`src/rtl/alu_scheduler_pkg.sv`:
```
// alu_scheduler_pkg
//   Shared definitions for the ALU and its clients: command codes, flag bit
//   positions, and the scheduler state encoding.
//   No ports (package).
package alu_scheduler_pkg;

   // ALU command codes; every 3-bit value is a legal command.
   typedef enum logic [2:0] {
      CMD_ADD  = 3'd0,
      CMD_SUB  = 3'd1,
      CMD_XOR  = 3'd2,
      CMD_SLT  = 3'd3,
      CMD_AND  = 3'd4,
      CMD_NAND = 3'd5,
      CMD_NOR  = 3'd6,
      CMD_OR   = 3'd7
   } alu_cmd_e;

   // Bit positions inside the 3-bit {overflow, zero, carryout} flag vector.
   localparam int unsigned FLAG_OVF  = 2;
   localparam int unsigned FLAG_ZERO = 1;
   localparam int unsigned FLAG_COUT = 0;

   // Settle counter width; covers SETTLE_CYCLES up to 255.
   localparam int unsigned CNT_W = 8;

   typedef enum logic [1:0] {
      ST_IDLE   = 2'd0,
      ST_SETTLE = 2'd1,
      ST_RESP   = 2'd2
   } sched_state_e;

   // Assemble the flag vector in its documented bit order.
   function automatic logic [2:0] pack_flags(input logic ovf,
                                             input logic zero,
                                             input logic cout);
      logic [2:0] f;
      f            = '0;
      f[FLAG_OVF]  = ovf;
      f[FLAG_ZERO] = zero;
      f[FLAG_COUT] = cout;
      return f;
   endfunction

endpackage

```
`src/rtl/rr_arb2.sv`:
```
// rr_arb2
//   Combinational two-way round-robin grant. With a single requester valid
//   that requester wins; with both valid the one not served last wins.
//   Ports:
//     valid0_i, valid1_i  request valids
//     last_grant_i        requester served most recently
//     grant_o             index of the winning requester
//     grant_valid_o       at least one requester is valid
module rr_arb2 (
   input  logic valid0_i,
   input  logic valid1_i,
   input  logic last_grant_i,
   output logic grant_o,
   output logic grant_valid_o
);

   always_comb begin
      grant_valid_o = valid0_i | valid1_i;
      grant_o       = 1'b0;
      if (valid0_i && valid1_i) begin
         grant_o = ~last_grant_i;
      end else if (valid1_i) begin
         grant_o = 1'b1;
      end
   end

endmodule

```
`src/rtl/alu_scheduler.sv`:
```
// alu_scheduler
//   Time-shares one external 32-bit ALU between two requesters. A request is
//   accepted in IDLE (round-robin on ties), its operands are registered onto
//   the ALU inputs, the block waits SETTLE_CYCLES for the ripple logic to
//   settle, captures result and flags, and returns them on the owner's
//   response channel.
//   Ports:
//     clk, rst_n                     clock, async active-low reset
//     reqN_valid/_ready/_a/_b/_cmd   request channels (N = 0, 1)
//     respN_valid/_ready             response handshakes
//     resp_result, resp_flags        captured result / {ovf, zero, cout}
//     alu_a, alu_b, alu_cmd          registered operands to the ALU
//     alu_result, alu_carryout,
//     alu_zero, alu_overflow         ALU outputs
//     busy                           high in SETTLE or RESP
module alu_scheduler
   import alu_scheduler_pkg::*;
#(
   parameter int unsigned SETTLE_CYCLES = 4
) (
   input  logic        clk,
   input  logic        rst_n,
   input  logic        req0_valid,
   output logic        req0_ready,
   input  logic [31:0] req0_a,
   input  logic [31:0] req0_b,
   input  logic [2:0]  req0_cmd,
   input  logic        req1_valid,
   output logic        req1_ready,
   input  logic [31:0] req1_a,
   input  logic [31:0] req1_b,
   input  logic [2:0]  req1_cmd,
   output logic        resp0_valid,
   input  logic        resp0_ready,
   output logic        resp1_valid,
   input  logic        resp1_ready,
   output logic [31:0] resp_result,
   output logic [2:0]  resp_flags,
   output logic [31:0] alu_a,
   output logic [31:0] alu_b,
   output logic [2:0]  alu_cmd,
   input  logic [31:0] alu_result,
   input  logic        alu_carryout,
   input  logic        alu_zero,
   input  logic        alu_overflow,
   output logic        busy
);

   localparam logic [CNT_W-1:0] CNT_LOAD = CNT_W'(SETTLE_CYCLES - 1);

   sched_state_e     state_q, state_d;
   logic             last_grant_q, last_grant_d;
   logic             owner_q, owner_d;
   logic [CNT_W-1:0] cnt_q, cnt_d;
   logic [31:0]      a_q, a_d, b_q, b_d, res_q, res_d;
   logic [2:0]       cmd_q, cmd_d, flags_q, flags_d;

   logic grant, grant_valid, in_idle;

   rr_arb2 u_arb (
      .valid0_i      (req0_valid),
      .valid1_i      (req1_valid),
      .last_grant_i  (last_grant_q),
      .grant_o       (grant),
      .grant_valid_o (grant_valid)
   );

   // Gated with rst_n so ready cannot rise while reset is held.
   assign in_idle    = rst_n && (state_q == ST_IDLE);
   assign req0_ready = in_idle && grant_valid && !grant;
   assign req1_ready = in_idle && grant_valid && grant;

   assign resp0_valid = (state_q == ST_RESP) && !owner_q;
   assign resp1_valid = (state_q == ST_RESP) && owner_q;
   assign busy        = (state_q != ST_IDLE);

   assign alu_a       = a_q;
   assign alu_b       = b_q;
   assign alu_cmd     = cmd_q;
   assign resp_result = res_q;
   assign resp_flags  = flags_q;

   always_comb begin
      state_d      = state_q;
      last_grant_d = last_grant_q;
      owner_d      = owner_q;
      cnt_d        = cnt_q;
      a_d          = a_q;
      b_d          = b_q;
      cmd_d        = cmd_q;
      res_d        = res_q;
      flags_d      = flags_q;
      case (state_q)
         ST_IDLE: begin
            // Ready is asserted exactly when a grant exists, so a grant is an accept.
            if (grant_valid) begin
               a_d          = grant ? req1_a   : req0_a;
               b_d          = grant ? req1_b   : req0_b;
               cmd_d        = grant ? req1_cmd : req0_cmd;
               last_grant_d = grant;
               owner_d      = grant;
               cnt_d        = CNT_LOAD;
               state_d      = ST_SETTLE;
            end
         end
         ST_SETTLE: begin
            if (cnt_q == '0) begin
               res_d   = alu_result;
               flags_d = pack_flags(alu_overflow, alu_zero, alu_carryout);
               state_d = ST_RESP;
            end else begin
               cnt_d = cnt_q - CNT_W'(1);
            end
         end
         ST_RESP: begin
            if (owner_q ? resp1_ready : resp0_ready) begin
               state_d = ST_IDLE;
            end
         end
         default: state_d = ST_IDLE;
      endcase
   end

   always_ff @(posedge clk or negedge rst_n) begin
      if (!rst_n) begin
         state_q      <= ST_IDLE;
         last_grant_q <= 1'b1;
         owner_q      <= 1'b0;
         cnt_q        <= '0;
         a_q          <= '0;
         b_q          <= '0;
         cmd_q        <= '0;
         res_q        <= '0;
         flags_q      <= '0;
      end else begin
         state_q      <= state_d;
         last_grant_q <= last_grant_d;
         owner_q      <= owner_d;
         cnt_q        <= cnt_d;
         a_q          <= a_d;
         b_q          <= b_d;
         cmd_q        <= cmd_d;
         res_q        <= res_d;
         flags_q      <= flags_d;
      end
   end

endmodule

```
`config.mk`:
```
export PLATFORM = ihp-sg13g2
export DESIGN_NAME = alu_scheduler
export DESIGN_NICKNAME = d
export VERILOG_FILES = /design/src/rtl/alu_scheduler_pkg.sv /design/src/rtl/rr_arb2.sv /design/src/rtl/alu_scheduler.sv
export SDC_FILE = /design/constraint.sdc
export NUM_CORES = 1
export LEC_CHECK = 0
export BUFFER_PORTS_ARGS = -buffer_cell sg13g2_buf_2
export CAP_MARGIN = 10
export CORE_MARGIN = 22
export CORE_UTILIZATION = 42
export CTS_CLUSTER_DIAMETER = 100
export DETAILED_ROUTE_END_ITERATION = 10
export PLACE_DENSITY = 0.88
export SLEW_MARGIN = 20
export SYNTH_ARGS = -nofsm -noshare
export SYNTH_HDL_FRONTEND = slang
export SYNTH_SLANG_ARGS = --single-unit
```
`constraint.sdc`:
```
create_clock -name clk -period 1 [get_ports clk]
set_input_delay 0.1 -clock clk [delete_from_list [all_inputs] [get_ports clk]]
set_output_delay 0.1 -clock clk [all_outputs]
set_load 0.01 [all_outputs]
```
-- Yosys cells after proc, flatten, opt, wreduce, memory -nomap -nowiden
Index checks and enable logic that the tools add are counted.
- output and inout bits: 107
- word-level logic and storage cells: 48
- bits of input ports: 175
- bits in registers: 114
- bitwise gates (word level): 2
- $add $sub $neg: 1
- reduce and logical (&&, ||, !) cells: 17
- equality and inequality tests: 6
- muxes and demuxes: 13
- operator list (cell ; number):
    32-bit two-way mux ; 2
    8-bit two-way mux ; 2
    8-bit case mux with 2 select lines ; 1
    8-bit logical NOT ; 1
    8-bit by 1-bit subtractor with 8-bit output (second input constant) ; 1
    1-bit logical AND ; 7
    2-bit two-way mux ; 3
    2-bit != test (second input constant) ; 3
    2-bit case mux with 3 select lines ; 1
    3-bit AND reduction ; 2
    2-bit AND reduction ; 2
    2-bit nonzero test ; 2
    1-bit two-way mux ; 3
    3-bit two-way mux ; 1
    2-bit by 1-bit equality test with 1-bit output (second input constant) ; 1
    2-bit equality test (second input constant) ; 1
    1-bit logical NOT ; 2
    2-bit logical NOT ; 1
    2-bit by 1-bit != test with 1-bit output (second input constant) ; 1
    1-bit inverter ; 1
    1-bit OR ; 1

-- Longest topological paths before layout
Gate-level depths: netlist of the first run.
- word-level depth: 4
- depth in mapped cells: 7
- gate-level depth less buffers: 4

-- Hierarchy
A second synthesis of the first run with hierarchy kept.
- cell total of the unflattened synthesis: 513
- area total of the unflattened synthesis: 9609.1 um2
- modules (own cells, without submodules) (module ; area an instance (um2) ; instances ; cells each ; sequential area each (um2)):
    alu_scheduler ; 9585.5 ; 1 ; 510 ; 5584.7
    rr_arb2 ; 23.6 ; 1 ; 3 ; 0.0

-- Worst setup path before layout of the first run
Ideal clock, no wire load.
- path type: reg2reg
- start: register cnt_q[0]
- end: register res_q[10], in the netlist resp_result[10]
- cell stages (with the launch flop): 7
- data arrival time: 0.872 ns
- data required time: 0.882 ns
- path buffers: 2
- setup time: 0.118 ns
- slack: 0.010 ns
- period minus slack after synthesis: 0.990 ns
- path through: dfrbpq_1 -> nor3_2 -> and3_1 -> nand2_2 -> buf_8 -> buf_16 -> mux2_1
- word-level cells in the longest chain between the ends: 2
- RTL lines (what ; line ; RTL):
    start, declared ; alu_scheduler.sv:54 ; logic [CNT_W-1:0] cnt_q, cnt_d;
    start signal, assigned ; alu_scheduler.sv:139 ; cnt_q <= cnt_d;
    8-bit logical NOT ; alu_scheduler.sv:107 ; if (cnt_q == '0) begin
    2-bit AND reduction (no line) ; n/a ;
    end signal, assigned ; alu_scheduler.sv:143 ; res_q <= res_d;
    end, declared ; alu_scheduler.sv:55 ; logic [31:0] a_q, a_d, b_q, b_d, res_q, res_d;
No other way between the ends.
A chain may end at the register's enable or synchronous reset.

-- Worst setup path in the final report of the first run
- start: register state_q[1]
- end: output req0_ready
- word-level cells in the longest chain between the ends: 4
- RTL lines (what ; line ; RTL):
    start, declared ; alu_scheduler.sv:51 ; sched_state_e state_q, state_d;
    start signal, assigned ; alu_scheduler.sv:136 ; state_q <= state_d;
    2-bit logical NOT ; alu_scheduler.sv:69 ; assign in_idle = rst_n && (state_q == ST_IDLE);
    1-bit logical AND ; alu_scheduler.sv:69 ;
    1-bit logical AND (2 in series) ; alu_scheduler.sv:70 ; assign req0_ready = in_idle && grant_valid && !grant;
    end, declared ; alu_scheduler.sv:24 ; output logic req0_ready,
No other way between the ends.

==> results of run 1 <==
## sequential cells by signal, summed over array words and instances (netlist names)
name and count:
alu_a 32, alu_b 32, resp_result 32, cnt_q 8, alu_cmd 3, resp_flags 3, state_q 2, last_grant_q 1
owner_q 1
## worst max-delay path by stage
stage / slack [ns] / depth (start not counted) / startpoint / to
after global routing: -0.24 / 5 / state_q[1] / req0_ready
final: -0.17 / 5 / state_q[1] / req0_ready
after global placement: 0.01 / 5 / cnt_q[3] / resp_result[29]
after floorplan: 0.01 / 6 / cnt_q[0] / resp_result[10]
after detailed placement: -0.03 / 5 / cnt_q[6] / resp_result[22]
after CTS: -0.13 / 5 / state_q[1] / req1_ready
## critical path: cells and delay by family (launching register included)
kind,cells,cell delay [ns]
buffers and inverters,2,0.19
DFF,1,0.19
and+or+nand+nor,3,0.34
## placed cells by master, fill, tap and decap left out, types with 3 or more instances in the layout
| cell type | Yosys | routed |
|---|---|---|
| and3_1 | 4 | 3 |
| inv_1 | 5 | 19 |
| o21ai_1 | 9 | 9 |
| nand2_2 | 1 | 41 |
| nand3_1 | 4 | 4 |
| buf_16 | 3 | 42 |
| mux2_1 | 33 | 33 |
| buf_8 | 1 | 63 |
| dfrbpq_1 | 114 | 109 |
| nand2_1 | 139 | 99 |
| nand2b_1 | 5 | 3 |
| buf_1 | 17 | 42 |
| and2_1 | 3 | 3 |
| dlygate4sd3_1 | 0 | 171 |
| dfrbpq_2 | 0 | 5 |
| mux2_2 | 4 | 4 |
| a22oi_1 | 67 | 67 |
| nor2_1 | 9 | 6 |
| buf_2 | 5 | 301 |
| nor2_2 | 1 | 4 |
## power groups by stage
stage / logic (W) / registers, W / clock network, W
floorplan: 0.00303 / 0.0103 / 0
global placement: 0.00647 / 0.00992 / 0
detailed placement: 0.00665 / 0.0100 / 0
CTS: 0.00726 / 0.0100 / 0.00666
global route: 0.0104 / 0.0103 / 0.00705
finish: 0.00985 / 0.0102 / 0.00683
## timing repair
action,in CTS,in global routing
hold buffers,171,0
setup endpoints to repair,31,113
endpoints found under the hold margin,103,0
pin swaps,4,79
setup buffers,10,24
resized for setup,11,143
## layout make-up
class / instances / area, um^2
clock buffers: 49 / 1504
flip-flops and latches: 114 / 5594
repair buffers: 572 / 7744
inverters: 5 / 27.22
multi-input cells: 291 / 3075
fillers: 552 / 2801
clock inverters: 14 / 76.20
## cells in the mapped netlist
cell | count | share of area [%]
a21o_1 | 2 | 0.29
buf_8 | 1 | 0.27
buf_4 | 2 | 0.33
inv_1 | 5 | 0.31
and2_1 | 3 | 0.31
nor2_2 | 1 | 0.12
buf_1 | 17 | 1.4
nand2b_1 | 5 | 0.51
mux2_2 | 4 | 0.90
buf_16 | 3 | 1.5
nand3_1 | 4 | 0.41
o21ai_1 | 9 | 0.92
nor3_2 | 2 | 0.37
or2_1 | 2 | 0.20
a221oi_1 | 1 | 0.16
a22oi_1 | 67 | 8.2
nor2b_2 | 1 | 0.14
buf_2 | 5 | 0.51
a21oi_1 | 3 | 0.31
nor4_1 | 1 | 0.12
nand2_1 | 139 | 11
nor2_1 | 9 | 0.74
nand2_2 | 1 | 0.12
dfrbpq_1 | 114 | 63
and3_1 | 4 | 0.57
mux2_1 | 33 | 6.8
## through the flow
step	cell area [um^2]	util (%)	setup slack (ns)	hold slack [ns]	setup TNS [ns]
after floorplan	8856	-	0.009935	0.1970	0
after global placement	12150	58.36	0.01465	0.2692	0
after detailed placement	12150	58.36	-0.02600	0.2720	-0.2447
after CTS	16640	79.93	-0.1342	0.1010	-0.8006
after global routing	18020	86.55	-0.2400	0.08832	-8.043
final	18020	86.55	-0.1684	0.1058	-2.905
## metal layers
metal | vias to the layer above | routed length [um] | global-route usage (%)
Metal1 | 2824 | - | -
Metal2 | 3137 | 22030 | 37.78
Metal3 | 534 | 13060 | 15.68
Metal4 | 2 | 5378 | 4.245
Metal5 | - | 14 | 0
## kinds of logic (layout without fill, tap and decap cells)
group	after synthesis	in the layout
AND/OR/NAND/NOR	172	172
multiplexers	37	37
AO/OA/AOI/OAI	82	82
flip-flops	114	114
buffers and inverters	33	640
==> flow_metrics.tcl, run 1 <==
set metrics [dict create \
    grt_pass1_vias 6024 \
    dp.cells 780 \
    syn_inst 438 \
    p_int_w 0.01959 \
    violations "fanout limit, setup timing" \
    maxClockFrequency_mhz 855.9 \
    fp.dieW_um 189.2 \
    numCtsBuffers 49 \
    drt_iter0_drc 645 \
    ys_seq_area_share_pct 63.08 \
    drc 0 \
    synth_compound_area_share_pct 9.890 \
    gp_congestion 0.6209 \
    seqPwrFrac_pct 37.9 \
    antenna_cells 0 \
    fp.dieH_um 189.2 \
    clk_pin_slew_ns 0.02 \
    yosysWarningCount 1 \
    max_stage_delay_ns 0.19 \
    maxCapViolations 0 \
    hold_viol 0 \
    synth-simple-area-share_pct 15.02 \
    start_util_pct 42.53 \
    grt-ovfl-total 0 \
    worstPathCellList "nor2_2 > and3_1 > buf_8 > and2_1 > buf_2" \
    drv_fanout 1 \
    hold_path_class "in2async" \
    vias_per_cell 6.217 \
    relSlewSlack_pct 89.15 \
    grt_first_pass_wirelength_mm 52.19 \
    worstPathRequired_ns 0.90 \
    drt-total-wl_mm 40.48 \
    tightestPinTransition_ns 0.2721 \
    p_comb_share_pct 36.7 \
    area_delta_synth_final_pct 103.5 \
    skew_ns 0.008528 \
    die-area_um2 35800 \
    core.rowCount 38 \
    path_class "reg2out" \
    syn_area_um2 8856 \
    slowest_stage "dfrbpq_2" \
    place_hpwl_mm 20.81 \
    rr_endpoint "state_q[1]" \
    nNetsFinal 1208 \
    p_leak_nw 440.7 \
    ys_ff_latch 114 \
    switching_power_w 0.007279 \
    ios 282 \
    antenna_found_initial 0 \
    drtAntennaViolNets 0 \
    cts_tree "built" \
    syn_nets 613 \
    fin_crit_sh_pct 116.8 \
    swShare_pct 27.09 \
    status "finished, violations left" \
    start_kind "flip-flop" \
    netlist-cell-type-count 26 \
    htreeDepth 5 \
    fin_cells 1045 \
    arrival_ns 1.07 \
    fin_crit_ns 1.168 \
    worstRegToRegCells 10 \
    r2r_start "state_q[0]" \
    cts_buffer_depth 3 \
    synthXorXnorAreaFrac_pct 0 \
    reg2reg_setup_slack_ns -0.14 \
    setup_violations 80 \
    synthMuxAreaShare_pct 7.665 \
    firstDrtPassIters 4 \
    wl_per_cell_um 38.74 \
    pwr-share-clk_pct 25.4 \
    grt_max_degree 17 \
    grtUsageTotal_pct 13.61 \
    rsz0062_at_grt "yes" \
    p_total_w 0.02687 \
    cts-root-buf "buf_8" \
    port-buffer-count 281 \
    drive_above_1_share_pct 45.07 \
    p_per_area_nw_per_um2 1491 \
    insertion_delay_ns 0.36 \
    num_vias 6497 \
    slew_viol_final 0 \
    cp-end-kind "output port" \
    setup_slack_ns -0.1684 \
    synth_comb_area_leader "simple AND/OR/NAND/NOR gates" \
    avgSynthCellArea_um2 20.22 \
    core-area_um2 20820 \
    numClockSinks 114 \
    taps 0 \
    cp_max_fo 3 \
    ir_drop_v 0.02038 \
]
(Power assumes the default switching activity.)
==> run 2, diff against run 1 <==
==> constraint.sdc (replaced) <==
create_clock -name clk -period 0.95 [get_ports clk]
set_input_delay 0.095 -clock clk [delete_from_list [all_inputs] [get_ports clk]]
set_output_delay 0.095 -clock clk [all_outputs]
set_load 0.01 [all_outputs]
==> flow_metrics.tcl, run 2 (synthesis results as in run 1) <==
set metrics [dict create \
    tns_ns -11.94 \
    grt_max_degree 17 \
    violations "fanout limit, setup timing" \
    slew_viol_final 0 \
    grt-ovfl-total 0 \
    p_leak_nw 461.2 \
    maxCapViolations 0 \
    cts_buffer_depth 3 \
    place_area_um2 12060 \
    htreeDepth 5 \
    gp_congestion 0.6116 \
    grtUsageTotal_pct 13.80 \
    cp_max_fo 3 \
    status "finished, violations left" \
    antenna_found_initial 0 \
    numCtsBuffers 49 \
    ir_drop_v 0.02829 \
    setup_violations 111 \
    p_per_area_nw_per_um2 1559 \
    fin_area_um2 17350 \
    wl_per_cell_um 37.81 \
    drc 0 \
    vias_per_cell 6.236 \
    drv_fanout 1 \
    drt-total-wl_mm 39.28 \
    nNetsFinal 1202 \
    fin_crit_sh_pct 128.1 \
    skew_ns 0.005758 \
    taps 0 \
    place_hpwl_mm 20.79 \
    antenna_cells 0 \
    cts_tree "built" \
    fp.dieH_um 189.2 \
    drive_above_1_share_pct 40.13 \
    rr_endpoint "alu_a[0]" \
    insertion_delay_ns 0.36 \
    cts-root-buf "buf_8" \
    arrival_ns 1.12 \
    n_fill_cell 610 \
    drtAntennaViolNets 0 \
    rsz0062_at_grt "yes" \
    area_delta_synth_final_pct 95.92 \
    clk_pin_slew_ns 0.02 \
    hold_path_class "in2async" \
    grt_first_pass_wirelength_mm 53.18 \
    reg2reg_setup_slack_ns -0.25 \
    fp.dieW_um 189.2 \
    wl_metal4_mm 5.001 \
    core.rowCount 38 \
    start_kind "flip-flop" \
    relSlewSlack_pct 89.58 \
    grt_pass1_vias 6193 \
    port-buffer-count 281 \
    firstDrtPassIters 5 \
    num_vias 6479 \
    core-area_um2 20820 \
    final_common_cell "buf_2" \
    numClockSinks 114 \
    setup_slack_ns -0.2667 \
    worstPathRequired_ns 0.85 \
    wl_metal3_mm 13.15 \
    tightestPinTransition_ns 0.2613 \
    die-area_um2 35800 \
    final_cell_mix "buf_2 (298), dlygate4sd3_1 (171), nand2_1 (133)" \
    wl_metal2_mm 21.02 \
    hold_viol 0 \
    path_class "reg2out" \
    maxClockFrequency_mhz 821.9 \
    r2r_start "state_q[1]" \
    start_util_pct 42.53 \
    drt_iter0_drc 615 \
    cp-end-kind "output port" \
    ios 282 \
    fin_crit_ns 1.217 \
    worstRegToRegCells 10 \
]
-- run 2: cell types whose count changed in the layout (fill, tap and decap cells not counted), moves of 2 or more --
cell,before,now
nor2_2,4,1
buf_16,42,30
buf_1,42,51
nand2_1,99,133
nor2_1,6,9
nand2_2,41,7
buf_4,2,4
buf_2,301,298
buf_8,63,61
-- run 2: routing by layer --
metal / track usage (%) / vias to the layer above / part of all wire (%)
Metal5: 0.09748 / - / 0.29
Metal1: - / 2811 / -
Metal3: 16.52 / 547 / 33
Metal2: 37.85 / 3107 / 54
Metal4: 3.820 / 14 / 13
-- run 2: area by class of cell --
class / count / area (um^2) / share of cell area (%)
repair buffers: 566 / 7220 / 41.61
flip-flops and latches: 114 / 5592 / 32.23
multi-input cells: 291 / 2930 / 16.89
clock buffers: 49 / 1504 / 8.669
clock inverters: 14 / 76.20 / 0.4392
inverters: 5 / 29.03 / 0.1673
-- run 2: repair_timing --
item / in CTS / in global routing
setup buffers: 18 / 12
hold buffers: 171 / 0
resized for setup: 34 / 59
endpoints found under the hold margin: 103 / 0
pin swaps: 18 / 64
setup endpoints to repair: 111 / 115
-- run 2: how the worst max path moves through the flow --
stage | startpoint | end | slack, ns | cells after the start
after CTS | state_q[1] | req0_ready | -0.27 | 6
after detailed placement | state_q[0] | alu_b[30] | -0.08 | 7
final | state_q[1] | req0_ready | -0.27 | 6
after global placement | state_q[0] | alu_b[24] | -0.04 | 7
after global routing | state_q[1] | req0_ready | -0.32 | 6
after floorplan | cnt_q[1] | resp_result[10] | -0.01 | 6
-- run 2: power by group --
group	total, W	internal (W)	switching (W)
logic	0.00929	0.00504	0.00426
registers	0.0107	0.00974	0.000922
clock network	0.00710	0.00503	0.00207
-- run 2: worst max-delay path: stages, from the launching register on --
cell      delay, ns
dfrbpq_2       0.18
nor2_2         0.08
and3_2         0.17
buf_8          0.08
buf_16         0.06
and2_1         0.09
buf_2          0.10
-- run 2: per-stage QoR --
stage          power [W]  util (%)  instances  hold slack [ns]  worst slack (ns)
2_1_floorplan    0.01402         -        438           0.1920         -0.009849
5_1_grt          0.02802     83.33       1039           0.1156           -0.3233
3_5_place_dp     0.01739     57.94        782           0.2723          -0.07591
3_3_place_gp     0.01713     57.94        782           0.2680          -0.03893
6_report         0.02705     83.33       1039           0.1276           -0.2667
4_1_cts          0.02536     80.97       1033           0.1210           -0.2741
